--- config.mk ---
export PLATFORM = ihp-sg13g2
export DESIGN_NAME = cpu_param
export DESIGN_NICKNAME = d
export VERILOG_FILES = /design/src/rtl/cpu_param.sv
export SDC_FILE = /design/constraint.sdc
export NUM_CORES = 1
export LEC_CHECK = 0
export BUFFER_PORTS_ARGS = -buffer_cell sg13g2_buf_4
export CORE_ASPECT_RATIO = 1.2
export CORE_MARGIN = 20
export CORE_UTILIZATION = 55
export CTS_CLUSTER_SIZE = 8
export DETAILED_ROUTE_END_ITERATION = 7
export GPL_ROUTABILITY_DRIVEN = 0
export PLACE_DENSITY = 0.76
export SLEW_MARGIN = 15
export SYNTH_ARGS = -nofsm -noshare
export SYNTH_HDL_FRONTEND = slang
export SYNTH_SLANG_ARGS = --single-unit
--- constraint.sdc ---
create_clock -name clk -period 2.37 [get_ports clk]
set_input_delay 0.1185 -clock clk [delete_from_list [all_inputs] [get_ports clk]]
set_output_delay 0.1185 -clock clk [all_outputs]
set_load 0.01 [all_outputs]
--- src/rtl/cpu_param.sv ---
// cpu_param: multi-cycle SRM core with configurable width W, optional all-ALU flag update and illegal-instruction trap
module cpu_param #(
  parameter int W = 16,
  parameter bit FLAGS_ALL = 1'b0
) (
  input  logic         clk,
  input  logic         reset,
  input  logic         s,
  input  logic         load,
  input  logic [15:0]  in,
  output logic [W-1:0] out,
  output logic         N,
  output logic         V,
  output logic         Z,
  output logic         w,
  output logic         ill
);
  typedef enum logic [2:0] {
    S_WAIT, S_DECODE, S_GET_A, S_GET_B, S_ALU, S_WR_REG, S_WR_IMM, S_TRAP
  } state_t;
  state_t state_q, state_d;
  logic [15:0]  ir_q;
  logic [W-1:0] a_q, b_q, c_q;
  logic [W-1:0] rf_q [8];
  logic         n_q, v_q, z_q, ill_q;
  logic [2:0]   opc, rn, rd, rm;
  logic [1:0]   op, sh;
  logic         is_movi, is_movr, is_alu, is_add, is_cmp, is_and, is_mvn, legal, flag_wr;
  logic [W-1:0] bsh, sum, dif, res, sximm;
  logic         v_alu;
  assign {opc, op, rn, rd, sh, rm} = ir_q;
  assign is_movi = opc == 3'b110 && op == 2'b10;
  assign is_movr = opc == 3'b110 && op == 2'b00;
  assign is_alu  = opc == 3'b101;
  assign is_add  = is_alu && op == 2'b00;
  assign is_cmp  = is_alu && op == 2'b01;
  assign is_and  = is_alu && op == 2'b10;
  assign is_mvn  = is_alu && op == 2'b11;
  assign legal   = is_movi || is_movr || is_alu;
  assign flag_wr = is_cmp || (FLAGS_ALL && (is_add || is_and || is_mvn));
  assign sximm   = W'(signed'(ir_q[7:0]));
  // shifter on B, then the ALU result and signed overflow for ADD/CMP
  always_comb begin
    bsh = sh == 2'b00 ? b_q :
          sh == 2'b01 ? {b_q[W-2:0], 1'b0} :
          sh == 2'b10 ? {1'b0, b_q[W-1:1]} : {b_q[W-1], b_q[W-1:1]};
    sum = a_q + bsh;
    dif = a_q - bsh;
    res = is_add ? sum : is_cmp ? dif : is_and ? (a_q & bsh) : is_mvn ? ~bsh : bsh;
    v_alu = is_add ? (a_q[W-1] == bsh[W-1]) && (sum[W-1] != a_q[W-1]) :
            is_cmp ? (a_q[W-1] != bsh[W-1]) && (dif[W-1] != a_q[W-1]) : 1'b0;
  end
  // next-state logic; DECODE sees the IR loaded on the edge that left WAIT
  always_comb begin
    state_d = state_q;
    case (state_q)
      S_WAIT:   state_d = s ? S_DECODE : S_WAIT;
      S_DECODE: state_d = !legal ? S_TRAP : is_movi ? S_WR_IMM : (is_movr || is_mvn) ? S_GET_B : S_GET_A;
      S_GET_A:  state_d = S_GET_B;
      S_GET_B:  state_d = S_ALU;
      S_ALU:    state_d = is_cmp ? S_WAIT : S_WR_REG;
      default:  state_d = S_WAIT;
    endcase
  end
  // state register
  always_ff @(posedge clk) begin
    state_q <= reset ? S_WAIT : state_d;
  end
  // datapath registers, register file, flags and sticky trap flag
  always_ff @(posedge clk) begin
    if (reset) begin
      ir_q  <= '0;
      a_q   <= '0;
      b_q   <= '0;
      c_q   <= '0;
      rf_q  <= '{default: '0};
      n_q   <= 1'b0;
      v_q   <= 1'b0;
      z_q   <= 1'b0;
      ill_q <= 1'b0;
    end else begin
      if (state_q == S_WAIT && load) ir_q <= in;
      if (state_q == S_GET_A) a_q <= rf_q[rn];
      if (state_q == S_GET_B) b_q <= rf_q[rm];
      if (state_q == S_ALU && !is_cmp) c_q <= res;
      if (state_q == S_ALU && flag_wr) {n_q, v_q, z_q} <= {res[W-1], v_alu, res == '0};
      if (state_q == S_WR_REG) rf_q[rd] <= c_q;
      if (state_q == S_WR_IMM) rf_q[rn] <= sximm;
      if (state_q == S_DECODE && legal) ill_q <= 1'b0;
      if (state_q == S_TRAP) ill_q <= 1'b1;
    end
  end
  assign out = c_q;
  assign N   = n_q;
  assign V   = v_q;
  assign Z   = z_q;
  assign ill = ill_q;
  assign w   = state_q == S_WAIT;
endmodule

==> results by group, run 1 <==
Status
  • Status: finished with violations
  • Violated checks: fanout limit, setup timing

Layout
  • Non-Filler Instances: 2,287
  • P&R area growth vs syn: 18.4%
  • Fillers: 2,319
  • Share of layout cells above drive strength 1: 6.86%
  • Most frequent cells in the layout: 336 x sg13g2_buf_1, 225 x sg13g2_a21oi_1, 199 x sg13g2_tiehi
  • Final core utilization: 66.7%
  • Most frequent standard cell in the layout excluding fill and tap cells: sg13g2_buf_1
  • Antenna Diode Count: 0
  • Non-Filler Cell Area, Final: 31,200 um2
  • NumNets Final: 2,301

Critical path
  • Biggest fanout along the worst timing path: 8
  • Crit-path leading delay family: simple AND/OR/NAND/NOR gates
  • Setup CP Type: reg -> reg
  • Delay contributed by the slowest stage of the critical path: 0.24 ns
  • CP startpoint kind: flip-flop
  • Worst setup path startpoint: ir_q[3]$_SDFFE_PP0P_
  • Kind of end point of the critical path: flip-flop
  • Worst Reg2Reg Path Length in Cells: 19
  • Critical Path, Cell by Cell: buf_8 -> buf_1 -> mux2_1 -> mux2_1 -> a22oi_1 -> nand4_1 -> a21oi_2 -> buf_1 -> buf_1 -> buf_1 -> buf_1 -> buf_1 -> o21ai_1 -> a21oi_1 -> a22oi_1 -> or4_1 -> nor4_1 -> nand4_1 -> o21ai_1
  • Slowest stage cell, crit path: sg13g2_or4_1
  • Count of buffering cells on the critical path with inverters included: 7
  • Cell mode on critical path: sg13g2_buf_1
  • Crit path required time: 2.63 ns
  • Register-to-register setup slack: -0.20 ns
  • R2r startpoint: ir_q[3]$_SDFFE_PP0P_
  • R2R Path End: Z$_SDFFE_PP0P_
  • Worst endpoint data arrival time: 2.83 ns

Drt
  • Detailed Route WL: 65,400 um
  • Per-cell routed wire length: 28.6 um
  • Total DRC errors in the routed layout: 0
  • Number of nets still failing antenna checks after routing: 0
  • First drt pass iteration count: 5
  • Initial drt markers: 1,207
  • Via Count: 15,200
  • Via/cell ratio: 6.66

Global routing
  • Number of antenna violations at the first check in global routing: 0
  • Global router's overall resource usage: 12.6%
  • Pin count of the biggest net entering global routing: 17
  • Via count of the first global-routing pass: 13,900
  • Total congestion overflow: 0
  • First-pass GRT wire length: 98,400 um

Timing
  • Achievable clock frequency: 390 MHz
  • Actual transition at the worst max-transition pin: 0.565 ns
  • Max-fanout violation count: 1
  • Worst Skew: 0.0213 ns
  • Ratio of final minimum period to clock period: 108%
  • Final Setup Violations: 6
  • Worst rel slew slack: 77.5%
  • Final number of max-transition violations: 0
  • Hold slack: 0.0525 ns
  • Setup TNS Final: -0.599 ns
  • Minimum clock period: 2.57 ns
  • Unrepaired setup endpoints after global routing: true
  • Count of endpoints failing hold in the final timing report: 0
  • Final worst-path setup slack: -0.197 ns

Die
  • Number of well taps: 0
  • Effective utilization at floorplan: 56.4%
  • I/O pin count: 41
  • Die footprint: 67,100 um2
  • Core area: 46,800 um2
  • Num rows: 62
  • Die width: 240 um
  • Vertical die dimension: 280 um

Placed design
  • Cell count after placement: 2,188
  • HPWL reported at the end of detailed placement: 51,200 um
  • Total of buffers placed on input and output ports: 40
  • DP Area: 29,000 um2
  • Dpl ws: -0.179 ns

Hold path
  • Kind of path behind the tightest hold check: in -> reg
  • Capture endpoint of the worst hold path: state_q[0]$_SDFF_PP0_
  • Beginning of the worst hold path: s
  • Instance count along the most critical hold path: 4

Clock tree
  • Clock transition at the registers of the reported paths: 0.03 ns
  • CTS tree: done
  • CTS buffer count: 49
  • Htree depth: 5
  • Clock sinks: 199
  • CTS root buf: sg13g2_buf_8
  • Skew-Pair Late Insertion Delay: 0.39 ns
  • Number of buffers on the longest clock path: 3

Flow run
  • Number of maximum-capacitance constraint violations: 0

Power
  • Worst vdd ir: 8820 uV
  • Leak pwr: 1140 nW
  • Cell area power density: 359 nW/um2
  • Overall power: 11.2 mW

Yosys
  • Synth unique cells: 37
  • Syn avg cell area: 14.2 um2
  • Cell area after synthesis: 26,400 um2
  • Prevailing post-synth register cell: sg13g2_dfrbpq_1
  • Fraction of synthesized cell area taken by the top area cell type: 37.0%
  • Number of instances in the synthesized netlist: 1,852
  • Main area contributors after synthesis: sg13g2_dfrbpq_1 37%, sg13g2_a21oi_1 7.9%, sg13g2_o21ai_1 6.6%
  • Cell taking the most area after synthesis: sg13g2_dfrbpq_1
  • Total of flip-flops plus latches after synthesis: 199
  • Warnings from Yosys: 1
  • Sequential-to-total area share from yosys stat: 37.0%
-- synth_stat cells (all sizes together), types with 20 or more instances --
| cell type | number |
|---|---|
| nand3 | 72 |
| and2 | 30 |
| mux2 | 76 |
| dfrbpq | 199 |
| xnor2 | 22 |
| nor2 | 172 |
| a21oi | 235 |
| nor2b | 21 |
| nand2b | 145 |
| a22oi | 45 |
| nor3 | 46 |
| o21ai | 191 |
| buf | 247 |
| inv | 26 |
| nand2 | 180 |
| mux4 | 45 |
| a21o | 20 |
| a221oi | 28 |
-- layout make-up --
type	instances	area [um2]	area share, %
clock buffers	50	1510	4.84
multi-input cells	1379	14600	46.7
clock inverters	7	38.1	0.122
repair buffers	427	3730	11.9
tie cells	199	1440	4.63
flip-flops and latches	199	9750	31.2
inverters	26	149	0.477
-- power by group --
| group | internal (mW) | switching [mW] | total (mW) |
|---|---|---|---|
| Clock | 2.02 | 1.07 | 3.09 |
| Sequential | 4.88 | 0.230 | 5.11 |
| Combinational | 1.39 | 1.62 | 3.01 |
| Total | 8.29 | 2.92 | 11.2 |
-- worst register-to-register path, delay by kind of cell (launching register included) --
family | cells | stage delay (ns)
and+or+nand+nor | 4 | 0.76
AOI/OAI and AO/OA | 6 | 0.63
muxes | 2 | 0.30
buffers and inverters | 7 | 0.54
DFF | 1 | 0.23
-- routing by layer --
metal / global-route usage (%) / wire length (um)
Metal5: 0 / 73
Metal2: 33.9 / 33100
Metal4: 1.48 / 7300
Metal3: 17.0 / 24900
-- registers in the layout, summed over array words and instances (netlist names) --
signal	cells
ir_q	16
b_q	16
N	1
V	1
a_q	16
ill	1
rf_q	128
Z	1
out	16
state_q	3
-- cells by family after synthesis --
| logic type | count (synthesis) | share of synthesized area, % |
|---|---|---|
| AO/OA/AOI/OAI | 519 | 19.1 |
| buffers and inverters | 273 | 8.09 |
| AND/OR/NAND/NOR | 716 | 22.8 |
| flip-flops | 199 | 37.0 |
| XOR/XNOR | 23 | 1.27 |
| other | 1 | 0.0275 |
| multiplexers | 121 | 11.7 |
-- what timing repair did --
item,CTS,global route
hold endpoints to repair,18,0
setup buffers,17,8
pin swaps,16,21
hold buffers,17,0
setup endpoints to repair,8,9
gates resized for setup,13,21
-- how the worst max path moves through the flow --
stage / end / slack, ns / cells after the start
after floorplan: Z$_SDFFE_PP0P_ / -0.11 / 19
after global placement: out[12]$_SDFFE_PP0P_ / -0.11 / 18
after detailed placement: out[15]$_SDFFE_PP0P_ / -0.18 / 17
after CTS: Z$_SDFFE_PP0P_ / -0.08 / 19
after global routing: Z$_SDFFE_PP0P_ / -0.25 / 19
final: Z$_SDFFE_PP0P_ / -0.20 / 19
(Power assumes the default switching activity.)
==> run 2, diff against run 1 <==
CORE_UTILIZATION = 50   (was 55)
PLACE_DENSITY = 0.7   (was 0.76)
==> run 2 against run 1 <==
Net effect:
- the run still ends with fanout limit, setup timing unresolved
- combinational power about the same
- clock-buffer cell count unchanged
- clock power about the same
- total power decreased by 0.21%
- final cell count decreased by 0.52%
- die area increased by 8.4%
- core utilization decreased by 6.1 points
- sequential power about the same
- critical endpoint unchanged
- largest cell class unchanged
==> results by group, run 2 (synthesis gave the netlist of run 1 again) <==
Status
  • Status: finished with violations
  • Violated checks: fanout limit, setup timing

Global routing
  • Global router's overall resource usage: 11.7%
  • Total congestion overflow: 0
  • Via count of the first global-routing pass: 13,900
  • Number of antenna violations at the first check in global routing: 0
  • First-pass GRT wire length: 98,200 um
  • Pin count of the biggest net entering global routing: 17

Layout
  • Non-Filler Instances: 2,275
  • Max reg flops: 128
  • NumNets Final: 2,289
  • Fillers: 2,771
  • Most frequent cells in the layout: 325 x sg13g2_buf_1, 224 x sg13g2_a21oi_1, 199 x sg13g2_tiehi
  • Non-Filler Cell Area, Final: 31,200 um2
  • Multi-input gate area: 14,600 um2
  • Antenna Diode Count: 0
  • Final core utilization: 60.6%
  • Area taken by flip-flops and latches: 9750 um2
  • P&R area growth vs syn: 18.1%
  • Most frequent standard cell in the layout excluding fill and tap cells: sg13g2_buf_1
  • Share of layout cells above drive strength 1: 7.34%
  • Register containing the most flip-flops in the final layout: rf_q

Flow run
  • Number of maximum-capacitance constraint violations: 0

Clock tree
  • Htree depth: 5
  • Clock transition at the registers of the reported paths: 0.03 ns
  • CTS buffer count: 49
  • CTS tree: done
  • Number of buffers on the longest clock path: 3
  • CTS root buf: sg13g2_buf_8
  • Clock sinks: 199
  • Skew-Pair Late Insertion Delay: 0.38 ns

Drt
  • Via/cell ratio: 6.52
  • Detailed Route WL: 65,400 um
  • Per-cell routed wire length: 28.8 um
  • First drt pass iteration count: 4
  • Initial drt markers: 1,162
  • Via Count: 14,800
  • Total DRC errors in the routed layout: 0
  • Number of nets still failing antenna checks after routing: 0

Die
  • Num rows: 65
  • Effective utilization at floorplan: 51.3%
  • I/O pin count: 41
  • Die width: 250 um
  • Number of well taps: 0
  • Die footprint: 72,800 um2
  • Vertical die dimension: 292 um
  • Core area: 51,400 um2

Timing
  • Setup TNS Final: -0.686 ns
  • Final worst-path setup slack: -0.139 ns
  • Max-fanout violation count: 1
  • Actual transition at the worst max-transition pin: 0.490 ns
  • Minimum clock period: 2.51 ns
  • Worst Skew: 0.00781 ns
  • Unrepaired setup endpoints after global routing: true
  • Achievable clock frequency: 399 MHz
  • Ratio of final minimum period to clock period: 106%
  • Worst rel slew slack: 80.5%
  • Final number of max-transition violations: 0
  • Count of endpoints failing hold in the final timing report: 0
  • Final Setup Violations: 8

Critical path
  • Count of buffering cells on the critical path with inverters included: 2
  • Kind of end point of the critical path: flip-flop
  • Critical Path, Cell by Cell: buf_8 -> mux2_1 -> mux2_2 -> buf_8 -> a221oi_1 -> or2_1 -> nand4_1 -> a221oi_1 -> or4_1 -> and3_1 -> o21ai_1 -> a21o_1 -> a221oi_1 -> nand4_1 -> o21ai_1
  • Setup CP Type: reg -> reg
  • Delay contributed by the slowest stage of the critical path: 0.22 ns
  • Crit path required time: 2.62 ns
  • Register-to-register setup slack: -0.14 ns
  • Biggest fanout along the worst timing path: 8
  • Slowest stage cell, crit path: sg13g2_dfrbpq_2
  • CP startpoint kind: flip-flop
  • Cell mode on critical path: sg13g2_a221oi_1
  • Crit-path leading delay family: compound AO/OA/AOI/OAI gates
  • Worst endpoint data arrival time: 2.76 ns

Placed design
  • HPWL reported at the end of detailed placement: 51,300 um
  • DP Area: 29,000 um2
  • Total of buffers placed on input and output ports: 40
  • Cell count after placement: 2,182

Power
  • Cell area power density: 359 nW/um2
  • Worst vdd ir: 7220 uV
  • Leak pwr: 1420 nW

Hold path
  • Kind of path behind the tightest hold check: in -> reg
[run 2: cell type report]
| cell class | count | area share (%) |
|---|---|---|
| clock buffer | 50 | 4.85 |
| clock inverter | 7 | 0.122 |
| inverter | 26 | 0.478 |
| multi-input combinational | 1379 | 46.9 |
| sequential | 199 | 31.3 |
| tie | 199 | 4.64 |
| timing repair buffer | 415 | 11.7 |
[run 2: per-layer routing]
metal	wire (um)	track usage (%)	up-vias
Metal2	34200	31.1	6814
Metal1	-	-	7251
Metal4	5630	1.03	26
Metal3	25400	16.2	746
Metal5	155	0	-
[run 2: repair_timing]
action | 4_1_cts | 5_1_grt
hold endpoints to repair | 19 | 0
pin swaps | 26 | 22
resized for setup | 17 | 24
hold buffers | 17 | 0
cloned | 0 | 0
setup buffers | 13 | 9
setup endpoints to repair | 8 | 11
[run 2: per-stage QoR]
stage                     setup slack (ns)  hold WS (ns)  power (mW)
after global routing                -0.274        0.0407        11.6
final                               -0.139        0.0461        11.2
after detailed placement            -0.147         0.294        7.97
after floorplan                     -0.111         0.224        7.21
after global placement             -0.0618         0.289        7.92
after CTS                          -0.0342        0.0177        11.1
[run 2: worst paths after layout]
check | endpoint | from | cells after the start
worst max register to register | Z$_SDFFE_PP0P_ | ir_q[3]$_SDFFE_PP0P_ | 15
worst min-delay path | ir_q[1]$_SDFFE_PP0P_ | load | 4
worst min register to register | ir_q[13]$_SDFFE_PP0P_ | ir_q[13]$_SDFFE_PP0P_ | 2
worst max-delay path | Z$_SDFFE_PP0P_ | ir_q[3]$_SDFFE_PP0P_ | 15
[run 2: tightest hold or removal path, delay by kind of cell]
family	cells	cell delay, ns
buffers and inverters	1	0.06
and+or+nand+nor	2	0.15
AOI/OAI and AO/OA	1	0.05
[run 2: where the power goes]
group	internal, mW	switching [mW]
Clock	2.02	1.08
Combinational	1.38	1.60
Sequential	4.88	0.234
Total	8.27	2.91
==> run 3, diff against run 2 <==
CORE_ASPECT_RATIO = default   (was 1.2)
==> run 3 against run 2 <==
Net effect:
- the run still ends with fanout limit, setup timing unresolved
- largest power group unchanged
- hold slack got worse by 0.0039 ns
- die area fell by 0.10%
- worst setup slack worse by 0.038 ns
- highest routed layer unchanged
- maximum frequency fell by 1.5%
- clock power is essentially flat
- final cell count is 1.3% higher
- critical endpoint unchanged
- wire length up 1.6%
- global-route usage up 0.11 points
- total power is 0.59% higher
==> results by group, run 3 (synthesis gave the netlist of run 1 again) <==
Status
  • Status: finished with violations
  • Violated checks: fanout limit, setup timing

Timing
  • Minimum clock period: 2.55 ns
  • Final worst-path setup slack: -0.177 ns
  • Actual transition at the worst max-transition pin: 0.576 ns
  • Worst Skew: 0.0106 ns
  • Achievable clock frequency: 393 MHz
  • Count of endpoints failing hold in the final timing report: 0
  • Final number of max-transition violations: 0
  • Worst rel slew slack: 77.0%
  • Unrepaired setup endpoints after global routing: true
  • Setup TNS Final: -0.717 ns
  • Final Setup Violations: 7
  • Ratio of final minimum period to clock period: 107%
  • Max-fanout violation count: 1

Critical path
  • Delay contributed by the slowest stage of the critical path: 0.24 ns
  • Biggest fanout along the worst timing path: 8
  • Worst Reg2Reg Path Length in Cells: 17
  • Worst setup path startpoint: ir_q[3]$_SDFFE_PP0P_
  • R2r startpoint: ir_q[3]$_SDFFE_PP0P_
  • R2R Path End: Z$_SDFFE_PP0P_
  • Worst endpoint data arrival time: 2.79 ns
  • Slowest stage cell, crit path: sg13g2_or4_1
  • Crit path required time: 2.62 ns
  • CP startpoint kind: flip-flop
  • Setup CP Type: reg -> reg
  • Critical Path, Cell by Cell: buf_8 -> mux2_1 -> mux2_1 -> a22oi_1 -> nand2_1 -> a21o_1 -> a22oi_1 -> buf_1 -> nand3_1 -> o21ai_1 -> a21o_1 -> a221oi_1 -> or4_1 -> nor4_2 -> buf_2 -> nand4_1 -> o21ai_1
  • Kind of end point of the critical path: flip-flop
  • Register-to-register setup slack: -0.18 ns

Placed design
  • Total of buffers placed on input and output ports: 40
  • HPWL reported at the end of detailed placement: 52,400 um
  • DP Area: 29,100 um2

Clock tree
  • Number of buffers on the longest clock path: 3
  • Skew-Pair Late Insertion Delay: 0.38 ns
  • Htree depth: 5
  • Clock transition at the registers of the reported paths: 0.03 ns
  • CTS buffer count: 49
  • CTS tree: done
  • CTS root buf: sg13g2_buf_8
  • Clock sinks: 199

Drt
  • Detailed-routed wire length on Metal4: 5660 um
  • Via/cell ratio: 6.54
  • Via Count: 15,100
  • Total DRC errors in the routed layout: 0
  • Detailed Route WL: 66,500 um
  • Initial drt markers: 1,116
  • Per-cell routed wire length: 28.8 um
  • Number of nets still failing antenna checks after routing: 0
  • First drt pass iteration count: 5
  • Total Metal3 wirelength after detailed routing: 28,000 um
  • DRT Metal2 WL: 32,800 um

Die
  • Die footprint: 72,700 um2
  • Die width: 270 um
  • Number of well taps: 0
  • Effective utilization at floorplan: 50.7%
  • Num rows: 60
  • I/O pin count: 41
  • Core area: 52,000 um2
  • Vertical die dimension: 270 um

Power
  • Combinational power share: 27.0%
  • Leak pwr: 1450 nW
  • Switching power of the nets: 2.95 mW
  • Cell area power density: 360 nW/um2
  • Cell Int Power: 8.30 mW
  • Worst vdd ir: 8170 uV
  • Power share of the clock group: 27.5%
  • Net switching share of the total power: 26.2%
  • Register share of total power: 45.5%

Global routing
  • Total congestion overflow: 0
  • First-pass GRT wire length: 101,000 um
  • Number of antenna violations at the first check in global routing: 0
  • Via count of the first global-routing pass: 14,300
  • Pin count of the biggest net entering global routing: 17
  • Global router's overall resource usage: 11.8%

Layout
  • Share of layout cells above drive strength 1: 6.72%
  • NumNets Final: 2,320
  • P&R area growth vs syn: 18.7%
  • Most frequent standard cell in the layout excluding fill and tap cells: sg13g2_buf_1
  • Non-Filler Cell Area, Final: 31,300 um2
  • Final core utilization: 60.1%
  • Register containing the most flip-flops in the final layout: rf_q
  • Max reg flops: 128
  • Antenna Diode Count: 0
  • Most frequent cells in the layout: 355 x sg13g2_buf_1, 226 x sg13g2_a21oi_1, 199 x sg13g2_tiehi

Flow run
  • Number of maximum-capacitance constraint violations: 0

Hold path
  • Kind of path behind the tightest hold check: in -> reg
  • Capture endpoint of the worst hold path: ir_q[15]$_SDFFE_PP0P_
  • Instance count along the most critical hold path: 4
  • Beginning of the worst hold path: load
-- run 3: cell types whose count changed in the layout (fill, tap and decap cells not counted), sizes merged --
cell	before	now
dlygate4sd3	17	16
buf	448	479
-- run 3: what timing repair did --
item	CTS	global route
resized for setup	11	17
setup endpoints to repair	8	11
hold endpoints to repair	16	0
hold buffers	16	0
pin swaps	22	21
setup buffers	15	15
-- run 3: worst max-delay path by stage --
stage,end,slack (ns),depth (start not counted)
2_1_floorplan,Z$_SDFFE_PP0P_,-0.11,19
4_1_cts,Z$_SDFFE_PP0P_,-0.12,18
5_1_grt,Z$_SDFFE_PP0P_,-0.34,17
3_3_place_gp,out[12]$_SDFFE_PP0P_,-0.15,19
3_5_place_dp,out[12]$_SDFFE_PP0P_,-0.19,19
6_report,Z$_SDFFE_PP0P_,-0.18,17
-- run 3: layout make-up --
cell class	instances	area (um2)
Timing Repair Buffer	446	3820
Inverter	26	149
Fill cell	2770	20700
Multi-Input combinational cell	1379	14600
Clock buffer	49	1500
Tie cell	199	1440
Sequential cell	199	9750
Clock inverter	7	38.1
-- run 3: per-layer routing --
layer / vias up / share of wire [%] / track usage (%)
Metal1: 7296 / - / -
Metal2: 6991 / 49 / 29.6
Metal3: 778 / 42 / 17.9
Metal4: 6 / 8.5 / 0.837
Metal5: - / 0.053 / 0
-- run 3: stage by stage --
| stage | cells | setup slack, ns | hold slack, ns | power, mW |
|---|---|---|---|---|
| floorplan | 2050 | -0.111 | 0.224 | 7.21 |
| global placement | 2203 | -0.146 | 0.290 | 7.97 |
| detailed placement | 2203 | -0.186 | 0.293 | 8.03 |
| CTS | 2290 | -0.121 | 0.0196 | 11.2 |
| global route | 2305 | -0.345 | 0.0118 | 11.7 |
| finish | 2305 | -0.177 | 0.0421 | 11.3 |
-- run 3: power groups by stage --
| stage | Combinational, mW | Clock (mW) | Sequential, mW |
|---|---|---|---|
| CTS | 2.95 | 3.11 | 5.11 |
| global route | 3.27 | 3.25 | 5.14 |
| floorplan | 2.24 | 0 | 4.97 |
| detailed placement | 2.88 | 0 | 5.16 |
| global placement | 2.82 | 0 | 5.15 |
| finish | 3.04 | 3.10 | 5.12 |
-- run 3: worst max-delay path: cells and delay by family, from the launching register on --
| family | cells | cell delay, ns |
|---|---|---|
| and+or+nand+nor | 5 | 0.67 |
| buffers and inverters | 3 | 0.34 |
| AOI/OAI and AO/OA | 7 | 0.86 |
| DFF | 1 | 0.23 |
| muxes | 2 | 0.33 |
